### src/rtl/aes_128_key_expand.sv
// AES-128 key schedule: expands key_in into 11 round keys and streams them as 22
// 64-bit halves into the round-key RAM, using an external 1-cycle registered S-box.
module aes_128_key_expand #(
    parameter int ADDR_BASE = 0,
    parameter int ADDR_W    = 5
) (
    input  logic              clk,
    input  logic              kill,
    input  logic              key_start,
    input  logic [127:0]      key_in,
    output logic              busy,
    output logic              done,
    output logic              en_wr,
    output logic [ADDR_W-1:0] addr,
    output logic [63:0]       key_round_wr,
    output logic [31:0]       sbox_addr,
    input  logic [31:0]       sbox_data
);

    typedef enum logic [2:0] {
        IDLE,
        WR_LO,
        WR_HI,
        SB_REQ,
        SB_WAIT,
        DONE
    } state_t;

    state_t       state, state_nxt;
    logic [127:0] k_reg;
    logic [3:0]   r_reg;
    logic [7:0]   rcon;

    logic [31:0] t_word, w0_n, w1_n, w2_n, w3_n;
    logic [7:0]  rcon_n;
    logic [ADDR_W-1:0] addr_lo;

    // RotWord(w3), presented continuously so the BRAM sees it in SB_REQ.
    assign sbox_addr = {k_reg[103:96], k_reg[127:104]};

    always_comb begin
        t_word = sbox_data ^ {24'h0, rcon};
        w0_n   = k_reg[31:0]   ^ t_word;
        w1_n   = k_reg[63:32]  ^ w0_n;
        w2_n   = k_reg[95:64]  ^ w1_n;
        w3_n   = k_reg[127:96] ^ w2_n;
        rcon_n = {rcon[6:0], 1'b0} ^ (rcon[7] ? 8'h1b : 8'h00);
    end

    // NOTE: sequential state uses non-blocking assignments so every register
    // samples pre-edge values; kill clears everything asynchronously.
    always_ff @(posedge clk or posedge kill) begin
        if (kill) begin
            state <= IDLE;
        end else begin
            state <= state_nxt;
        end
    end

    always_ff @(posedge clk or posedge kill) begin
        if (kill) begin
            k_reg <= '0;
            r_reg <= '0;
            rcon  <= '0;
        end else begin
            case (state)
                IDLE: begin
                    if (key_start) begin
                        k_reg <= key_in;
                        r_reg <= '0;
                        rcon  <= 8'h01;
                    end
                end
                SB_WAIT: begin
                    k_reg <= {w3_n, w2_n, w1_n, w0_n};
                    r_reg <= r_reg + 4'd1;
                    rcon  <= rcon_n;
                end
                default: ;
            endcase
        end
    end

    assign addr_lo = ADDR_W'(ADDR_BASE) + ADDR_W'({r_reg, 1'b0});

    // NOTE: every output of this block gets a default first, so no path can
    // leave one unassigned and infer a latch.
    always_comb begin
        state_nxt    = state;
        en_wr        = 1'b0;
        addr         = '0;
        key_round_wr = '0;
        done         = 1'b0;
        case (state)
            IDLE:    if (key_start) state_nxt = WR_LO;
            WR_LO: begin
                en_wr        = 1'b1;
                addr         = addr_lo;
                key_round_wr = k_reg[63:0];
                state_nxt    = WR_HI;
            end
            WR_HI: begin
                en_wr        = 1'b1;
                addr         = addr_lo + ADDR_W'(1);
                key_round_wr = k_reg[127:64];
                state_nxt    = (r_reg == 4'd10) ? DONE : SB_REQ;
            end
            SB_REQ:  state_nxt = SB_WAIT;
            SB_WAIT: state_nxt = WR_LO;
            DONE: begin
                done      = 1'b1;
                state_nxt = IDLE;
            end
            default: state_nxt = IDLE;
        endcase
    end

    assign busy = (state != IDLE);

endmodule

### config.mk
export PLATFORM = ihp-sg13g2
export DESIGN_NAME = aes_128_key_expand
export DESIGN_NICKNAME = d
export VERILOG_FILES = /design/src/rtl/aes_128_key_expand.sv
export SDC_FILE = /design/constraint.sdc
export NUM_CORES = 1
export LEC_CHECK = 0
export BUFFER_PORTS_ARGS = -buffer_cell sg13g2_buf_2
export CAP_MARGIN = 20
export CORE_ASPECT_RATIO = 0.5
export CORE_MARGIN = 20
export CORE_UTILIZATION = 35
export CTS_CLUSTER_SIZE = 8
export DETAILED_ROUTE_END_ITERATION = 10
export GPL_TIMING_DRIVEN = 0
export PLACE_DENSITY = 0.57
export REMOVE_ABC_BUFFERS = 1
export SYNTH_ARGS = -nofsm -noshare
export SYNTH_HDL_FRONTEND = slang
export SYNTH_SLANG_ARGS = --single-unit
### constraint.sdc
create_clock -name clk -period 6 [get_ports clk]
set_clock_uncertainty 0.1 [all_clocks]
set_input_delay 0.3 -clock clk [delete_from_list [all_inputs] [get_ports clk]]
set_output_delay 0.3 -clock clk [all_outputs]
set_load 0.02 [all_outputs]
==> run metrics, run 1 <==
status complete, but fails checks; failing checks max-fanout violations; Critical Path End Type output port; WP data arrival 2.36 ns; WHS Path Cells 3; Area Overhead vs Synth 25.9%; DR WL Metal3 ~20000 microns; Worst Max-Slew Pin Slew 0.287 ns; Overall Global Routing Usage 0.0950; pins over their fanout limit 1; Pre-antenna DRT Iters 5; Core ar. 0.0473 sq mm; Initial Util 0.363; setup bufs post-CTS 0; fraction of layout cells with a size suffix above 1 0.208; drt initial violations 651; max-cap violation count 0; max reg flops 128; Die Wd 353 microns; Slew Viols, Final 0; Skew-Pair Late Insertion Delay 0.29 ns; CTS Hold Bufs 0; RSZ-0062 raised after global routing false; Leakage around 1700 nW; via count 9909; CP required ~5.6 ns; largest net degree at the start of global routing 17; most common cell after layout, fill and taps aside buf_2; r2r endpoint k_reg[100]$_DFFE_PP0P_; FF+latch count, synth about 140; TritonCTS clock tree done; die area 0.0695 sq mm; post-detail-place hpwl 40600 microns; Min Clock Period, post-route 2.76 ns; main flop type after synthesis dfrbpq_1; Hold Startpoint key_in[73]; vias in the first global route a little under 10k; Avg Vias per Cell 6.45; clock root buffer buf_16; CP Max Fanout 8; detailed-route wire length 51700 microns; Placed Area 0.0193 sq mm; Hold Path Sink k_reg[73]$_DFFE_PP0P_; DRC violations left 0; final cycle utilization of the critical path 0.460; total global routing overflow 0; worst r2r path cells 13; post-route cell area 0.0216 sq mm; nature of the critical path startpoint flip-flop; most frequent cells in the layout buf_2, o21ai_1, a22oi_1, buf_1, inv_1; FF-to-FF setup slack 3.55 ns; PD cells 289 mW/mm^2; Wirelength per Cell between 30 and 40 microns; worst hold-check path type input pin to flip-flop; Synth Instances 1178; WL Metal4 2630 microns; Seq/Total Area, Yosys 0.408; clock buffer depth 3; Finish-stage setup viols 0; Yosys cell types 31; post-route ant nets 0; Ports 267; wire length on Metal2 just under 30000 microns; first-pass GRT wire length 76100 microns; utilization after layout 0.457; final hold violation count 0; CTS buffer count 49; final worst slack about 3.2 ns; # diodes 0; Setup CP Type flip-flop to output port; FP Rows 40; number of port buffers around 270; setup_tns 0 ns; Resize count post-CTS 0; FF-to-FF Start state[2]$_DFFE_PP0P_; H-Tree Depth 5; tap cell count 0; post-layout net count between 1.5k and 2k; dpl ws between 3 and 4 ns; Max Clock Freq between 0.3 and 0.4 GHz; antenna violations before repair 0; Relative slew margins 0.885; Syn Area/Cell ~15 sq um; Hold WS 0.0718 ns; Die Ht 197 microns; routability congestion estimate from global placement 0.509; Cell Area, Synth approximately 0.017 sq mm; clock transition time at the flip-flop clock pins of the worst setup and hold paths around 0.02 ns; clock sink count 143; warning count from the yosys run 1; worst vdd ir ~6.0 mV
==> report_power, final <==
group / switching, mW / internal, mW
logic: 1.52 / 0.916
clock network: 0.440 / 1.19
registers: 0.301 / 1.89
total: 2.26 / 3.99
==> worst max path at each step <==
stage,cells past startpoint,to,startpoint,slack [ns]
2_1_floorplan,4,k_reg[104]$_DFFE_PP0P_,state[2]$_DFFE_PP0P_,1.44
3_5_place_dp,11,key_round_wr[2],state[2]$_DFFE_PP0P_,3.52
6_report,11,key_round_wr[2],state[2]$_DFFE_PP0P_,3.24
5_1_grt,11,key_round_wr[2],state[2]$_DFFE_PP0P_,3.02
4_1_cts,11,key_round_wr[2],state[2]$_DFFE_PP0P_,3.19
3_3_place_gp,4,k_reg[104]$_DFFE_PP0P_,state[2]$_DFFE_PP0P_,-1.16
==> cells in the mapped netlist, types with 2 or more instances <==
library cell | number | area share
and2_1 | 4 | 0.0021
buf_4 | 19 | 0.016
buf_8 | 10 | 0.014
nand3_1 | 104 | 0.055
a22oi_1 | 149 | 0.094
or2_1 | 4 | 0.0021
a21oi_1 | 50 | 0.026
or3_1 | 30 | 0.022
xnor2_1 | 96 | 0.081
xor2_1 | 23 | 0.019
nand2b_1 | 3 | 0.0016
a221oi_1 | 3 | 0.0025
and4_1 | 3 | 0.0025
nor3_1 | 11 | 0.0058
inv_1 | 131 | 0.042
buf_16 | 2 | 0.0053
nor2b_1 | 11 | 0.0058
nor2_1 | 41 | 0.017
o21ai_1 | 177 | 0.094
nand3b_1 | 21 | 0.016
buf_1 | 41 | 0.017
dfrbpq_1 | 143 | 0.41
nand2_1 | 46 | 0.019
buf_2 | 49 | 0.026
==> area by class of cell <==
type                    instances  area (sq um)
flip-flops and latches        143          7010
repair buffers                415          3490
clock inverters                15          81.6
fillers                      2884         25700
inverters                     131           713
multi-input cells             783          8110
clock buffers                  49          2220
==> kinds of logic after synthesis <==
family	count (synthesis)	share of synthesized area
simple gates	285	0.155
compound gates	379	0.217
buf+inv	252	0.120
flops	143	0.408
xor+xnor	119	0.101
==> critical path, stage by stage, from the launching register on <==
cell and delay, ns:
dfrbpq_1 0.18, buf_1 0.15, buf_1 0.18, buf_1 0.14
buf_1 0.16, nor3_2 0.13, buf_1 0.25, buf_1 0.29
buf_1 0.27, a22oi_1 0.12, inv_1 0.08, buf_2 0.12
==> per-stage QoR <==
| step | instances | total power, mW |
|---|---|---|
| finish | 1536 | 6.25 |
| floorplan | 1057 | 3.77 |
| CTS | 1536 | 6.25 |
| global route | 1536 | 6.59 |
| global placement | 1323 | 4.69 |
| detailed placement | 1472 | 4.62 |
==> layer usage <==
metal   track usage  part of all wire  up-vias
Metal2        0.260              0.57     4646
Metal3        0.131              0.38      369
Metal5            0            0.0011        -
Metal4      0.00448             0.051        7
Metal1            -                 -     4887
Power figures use the tool's default switching activity.
==> run 2, diff against run 1 <==
ABC_AREA = 1   (was not set)
PLACE_DENSITY = 0.6   (was 0.57)
clock period = 2.25 ns   (was 6 ns; I/O delays follow)
==> run metrics, run 2 <==
DRC violations left 0 (unchanged); warning count from the yosys run 1 (unchanged); die area 0.0676 sq mm (-2.7%); worst hold-check path type input pin to flip-flop; RSZ-0062 raised after global routing false; area leader, netlist dfrbpq_1; H-Tree Depth 5 (unchanged); r2r endpoint k_reg[60]$_DFFE_PP0P_; Relative slew margins 0.895 (+0.00984); max-cap violation count 0 (unchanged); Multi-input gate area 0.00797 sq mm (-1.8%); Post-synth top cells o21ai_1, nand2_1, dfrbpq_1, inv_1, xnor2_1; Pre-antenna DRT Iters 5 (unchanged); final cycle utilization of the critical path 0.920; tap cell count 0 (unchanged); main area contributors after synthesis dfrbpq_1, o21ai_1, nand2_1, xnor2_1, a21oi_1; Ports 267 (unchanged); post-layout net count 1845 (+9.4%); Wirelength per Cell 30.3 microns (-9.9%); number of port buffers 266 (unchanged); Slew Viols, Final 0 (unchanged); Synth Instances 1208 (+2.5%); FF+latch count, synth 143 (unchanged); post-synth top area share 0.421 (+0.0131); Die Wd 348 microns (-1.4%); # diodes 0 (unchanged); PD cells 697 mW/mm^2 (+140%); XOR/XNOR share of the synthesized area 0.0768 (-0.0238); Seq/Total Area, Yosys 0.421 (+0.0131); WL Metal4 2580 microns (-1.8%); CP required 2.04 ns (-3.56 ns); Leakage 1650 nW (-5.4%); post-route cell area 0.0234 sq mm (+8.1%); CTS buffer count 49 (unchanged); Placed Area 0.0190 sq mm (-1.9%); Area Overhead vs Synth 40.6%; Die Ht 194 microns (-1.3%); fraction of layout cells with a size suffix above 1 0.237 (+0.0288); Setup CP Type flip-flop to output port; post-synthesis simple-gate area fraction 0.211 (+0.0562); FF-to-FF setup slack 0.20 ns (-3.35 ns); Skew-Pair Late Insertion Delay 0.29 ns (about the same); Yosys cell types 26 (-16%); status complete, but fails checks; Avg Vias per Cell 5.96 (-7.6%); total global routing overflow 0 (unchanged); FP Rows 40 (unchanged); Initial Util 0.357 (-0.00595); final hold violation count 0 (unchanged); clock sink count 143 (unchanged); placed instance count 1505 (+2.2%); Finished Layout Cells 1695 (+10%); most common cell in the netlist o21ai_1; Critical Path End Type output port; Syn Area/Cell 13.8 sq um (-5.6%); Overall Global Routing Usage 0.0973 (+0.00226); most frequent cells in the layout buf_2, o21ai_1, nand2_1; antenna violations before repair 0 (unchanged); worst r2r path cells 12 (-1); largest net degree at the start of global routing 17 (unchanged); detailed-route wire length 51400 microns (-0.59%); DR WL Metal3 18200 microns (-6.9%); post-detail-place hpwl 39300 microns (-3.4%); combinational family with the most area after synthesis simple AND/OR/NAND/NOR gates; CP Max Fanout 8 (unchanged); nature of the critical path startpoint flip-flop; mux cell area share after synthesis 0 (unchanged); Max Clock Freq about 0.48 GHz; crit path launch state[2]$_DFFE_PP0P_; FF-to-FF Start state[2]$_DFFE_PP0P_; Worst Max-Slew Pin Slew 0.263 ns (-0.0247 ns); Min Clock Period, post-route 2.07 ns; WP data arrival 1.86 ns (-0.50 ns); max reg flops 128 (unchanged); vias in the first global route 10.1k (+2.6%); Compound-Gate Fraction of Synth Area 0.191 (-0.0261); most common cell after layout, fill and taps aside buf_2; Filler Cells Inserted 2665 (-7.6%); sequential cell area 0.00701 sq mm (unchanged); routability congestion estimate from global placement 0.487 (-4.2%); clock transition time at the flip-flop clock pins of the worst setup and hold paths 0.02 ns (about the same); clock root buffer buf_16; failing checks max-fanout violations; via count 10.1k (+2.0%); first-pass GRT wire length 75700 microns (-0.61%); worst vdd ir 14.7 mV (+150%); CP endpoint key_round_wr[10]; wire length on Metal2 30600 microns (+3.8%); main flop type after synthesis dfrbpq_1; Finish-stage setup viols 0 (unchanged); clock buffer depth 3 (unchanged); TritonCTS clock tree done; Core ar. 0.0466 sq mm (-1.5%); drt initial violations 753 (+16%); pins over their fanout limit 1 (unchanged); Hold WS 0.0151 ns (-0.0567 ns); Cell Area, Synth 0.0166 sq mm (-3.1%); post-route ant nets 0 (unchanged)
==> run 2: cell count changes after synthesis, sizes merged, moves of 19 or more <==
| cell | delta |
|---|---|
| or3 | -30 |
| a21oi | +26 |
| inv | -23 |
| nand2 | +159 |
| nand3 | -43 |
| o21ai | +74 |
| nor2 | +62 |
| a22oi | -149 |
| buf | -19 |
==> run 2: what timing repair did <==
action,in CTS,in global routing
resized for setup,20,13
hold buffers,125,0
endpoints found under the setup margin,146,66
pin swaps,2,3
hold endpoints to repair,125,0
setup buffers,1,2
==> run 2: report_power, final <==
part	switching, mW	internal [mW]
sequential	0.548	5.10
combinational	3.98	2.33
clock	1.18	3.17
==> run 2: cell families (layout without fill, tap and decap cells) <==
kind of cell | count (synthesis) | count (layout)
flip-flops | 143 | 143
AND/OR/NAND/NOR | 424 | 424
XOR/XNOR | 88 | 88
AO/OA/AOI/OAI | 343 | 343
buffers and inverters | 210 | 697
==> run 2: layer usage <==
layer | vias up | share of wire | track usage
Metal1 | 5004 | - | -
Metal2 | 4769 | 0.59 | 0.277
Metal3 | 324 | 0.35 | 0.126
Metal4 | 6 | 0.050 | 0.00649
Metal5 | - | 0.00035 | 0
==> run 2: how the worst min path moves through the flow <==
| stage | start | endpoint | slack, ns | cells after the start |
|---|---|---|---|---|
| 6_report | key_in[43] | k_reg[43]$_DFFE_PP0P_ | 0.02 | 5 |
| 5_1_grt | key_in[58] | k_reg[58]$_DFFE_PP0P_ | 0.007 | 4 |
| 4_1_cts | key_in[44] | k_reg[44]$_DFFE_PP0P_ | 0.0006 | 5 |
| 3_5_place_dp | r_reg[3]$_DFFE_PP0P_ | r_reg[3]$_DFFE_PP0P_ | 0.18 | 1 |
| 3_3_place_gp | r_reg[3]$_DFFE_PP0P_ | r_reg[3]$_DFFE_PP0P_ | 0.18 | 1 |
| 2_1_floorplan | key_in[10] | k_reg[10]$_DFFE_PP0P_ | 0.15 | 2 |
==> run 2: area by class of cell <==
type                            instances  share of cell area
Clock buffer                           49              0.0950
Clock inverter                         15             0.00349
Timing Repair Buffer                  525               0.235
Inverter                              108              0.0265
Sequential cell                       143               0.300
Multi-Input combinational cell        855               0.341
==> run 2: metrics by stage <==
step	utilization	setup slack [ns]	setup TNS [ns]	total power [mW]
after floorplan	-	-2.93	-443.30	9.67
after detailed placement	0.407	-0.475	-13.24	11.7
after CTS	0.501	0.00747	0	16.3
after global routing	0.502	0.00406	0	17.1
final	0.502	0.180	0	16.3
after global placement	0.386	-6.46	-1212.76	11.6
==> run 2: worst max-delay path, cell delays in order (launching register included) <==
cell	delay [ns]
dfrbpq_1	0.19
buf_2	0.15
nor2b_1	0.07
inv_1	0.05
nor2_2	0.09
buf_2	0.15
buf_4	0.16
inv_4	0.03
buf_1	0.12
buf_1	0.16
o21ai_1	0.21
buf_2	0.16
==> run 3, diff against run 2 <==
CORE_UTILIZATION = 48   (was 35)
PLACE_DENSITY = 0.78   (was 0.6)
==> run metrics, run 3 (synthesis results as in run 2) <==
# diodes 0 (unchanged); final hold violation count 0 (unchanged); most frequent cells in the layout buf_2, o21ai_1, nand2_1; most common cell after layout, fill and taps aside buf_2; TritonCTS clock tree done; PD cells 667 mW/mm^2 (-4.2%); final worst slack 0.0930 ns (-0.0870 ns); RSZ-0062 raised after global routing false; final cycle utilization of the critical path 0.959 (+0.0387); wire length on Metal2 27600 microns (-9.6%); drt initial violations 924 (+23%); setup bufs post-CTS 0 (-1); Die Ht 172 microns (-12%); dpl ws -0.428 ns (+0.0474 ns); Relative slew margins 0.889 (-0.00575); Hold WS 0.0133 ns (-0.00188 ns); Filler Cells Inserted 1495 (-44%); number of port buffers 266 (unchanged); CP Max Fanout 8 (unchanged); failing checks max-fanout violations; sequential cell area 0.00701 sq mm (unchanged); DRC violations left 0 (unchanged); worst hold-check path type input pin to flip-flop; post-route ant nets 0 (unchanged); Area Overhead vs Synth 38.6%; tap cell count 0 (unchanged); nature of the critical path startpoint flip-flop; Core ar. 0.0338 sq mm (-27%); largest net degree at the start of global routing 17 (unchanged); CTS buffer count 49 (unchanged); vias in the first global route 10.5k (+4.3%); Setup CP Type flip-flop to output port; antenna violations before repair 0 (unchanged); Pre-antenna DRT Iters 4 (-1); Critical Path End Type output port; utilization after layout 0.682 (+0.180); WP data arrival 1.94 ns (+0.08 ns); Multi-input gate area 0.00797 sq mm (unchanged); FP Rows 34 (-15%); Wirelength per Cell 31.1 microns (+2.5%); Overall Global Routing Usage 0.131 (+0.0337); Ports 267 (unchanged); Avg Vias per Cell 6.41 (+7.6%); Slew Viols, Final 0 (unchanged); Skew-Pair Late Insertion Delay 0.36 ns (+0.07 ns); clock root buffer buf_8; post-detail-place hpwl 37800 microns (-3.8%); Leakage 894 nW (-46%); H-Tree Depth 5 (unchanged); Worst Max-Slew Pin Slew 0.277 ns (+0.0144 ns); clock sink count 143 (unchanged); placed instance count 1502 (-0.20%); Max Clock Freq 0.464 GHz (-4.0%); via count 11.0k (+8.8%); first-pass GRT wire length 79100 microns (+4.6%); die area 0.0521 sq mm (-23%); post-layout net count 1864 (+1.0%); Finish-stage setup viols 0 (unchanged); Min Clock Period, post-route 2.16 ns (+0.0870 ns); fraction of layout cells with a size suffix above 1 0.237 (+0.000288); CP required 2.04 ns (about the same); status complete, but fails checks; Initial Util 0.492 (+0.135); pins over their fanout limit 1 (unchanged); routability congestion estimate from global placement 0.499 (+2.4%); max reg flops 128 (unchanged); clock transition time at the flip-flop clock pins of the worst setup and hold paths 0.03 ns (about the same); Finished Layout Cells 1714 (+1.1%); DR WL Metal3 18400 microns (+0.68%); worst vdd ir 27.9 mV (+89%); Die Wd 303 microns (-13%); detailed-route wire length 53300 microns (+3.6%); max-cap violation count 0 (unchanged); clock buffer depth 3 (unchanged); total global routing overflow 0 (unchanged); WL Metal4 7180 microns (+180%); FF-to-FF setup slack 0.10 ns (-0.10 ns)
## run 3: timing repair
item                                   CTS  global route
gates resized for setup                 26            14
endpoints found under the hold margin  128             0
hold buffers                           151             0
setup endpoints to repair              144            75
## run 3: path summary, 6_finish.rpt
| check | to | depth (start not counted) | from |
|---|---|---|---|
| worst max-delay path | key_round_wr[26] | 11 | state[2]$_DFFE_PP0P_ |
| worst min-delay path | k_reg[26]$_DFFE_PP0P_ | 5 | sbox_data[26] |
| worst max register to register | k_reg[74]$_DFFE_PP0P_ | 13 | state[2]$_DFFE_PP0P_ |
| worst min register to register | r_reg[3]$_DFFE_PP0P_ | 1 | r_reg[3]$_DFFE_PP0P_ |
| max in group asynchronous | k_reg[28]$_DFFE_PP0P_ | 6 | kill |
| min in group asynchronous | rcon[7]$_DFFE_PP0P_ | 4 | kill |
## run 3: metrics by stage
stage / power (mW) / area [sq um] / setup TNS [ns]
2_1_floorplan: 9.67 / 15600 / -443.30
3_3_place_gp: 11.5 / 18000 / -1129.19
3_5_place_dp: 11.7 / 18900 / -15.35
4_1_cts: 15.1 / 23000 / 0
5_1_grt: 16.1 / 23100 / 0
6_report: 15.4 / 23100 / 0
## run 3: layout make-up
cell class / count / share of cell area
repair buffers: 544 / 0.255
flip-flops and latches: 143 / 0.304
clock buffers: 49 / 0.0652
clock inverters: 15 / 0.00354
inverters: 108 / 0.0268
multi-input cells: 855 / 0.345
## run 3: critical path, cell delays in order, from the launching register on
cell and delay (ns):
dfrbpq_1 0.19, buf_2 0.14, nor2b_1 0.08, inv_1 0.06
nor2_1 0.11, buf_4 0.17, buf_4 0.15, inv_4 0.03
buf_1 0.14, buf_2 0.19, o21ai_1 0.16, buf_2 0.15
## run 3: routing by layer
metal   vias up  GRT usage  share of wire
Metal1     5027          -              -
Metal2     5130      0.368           0.52
Metal3      820      0.160           0.34
Metal4       11     0.0268           0.13
Metal5        -   0.000196         0.0016
## run 3: power by group
part | internal [mW] | switching (mW)
logic | 2.42 | 4.18
clock network | 2.13 | 0.988
registers | 5.09 | 0.581
total | 9.64 | 5.75
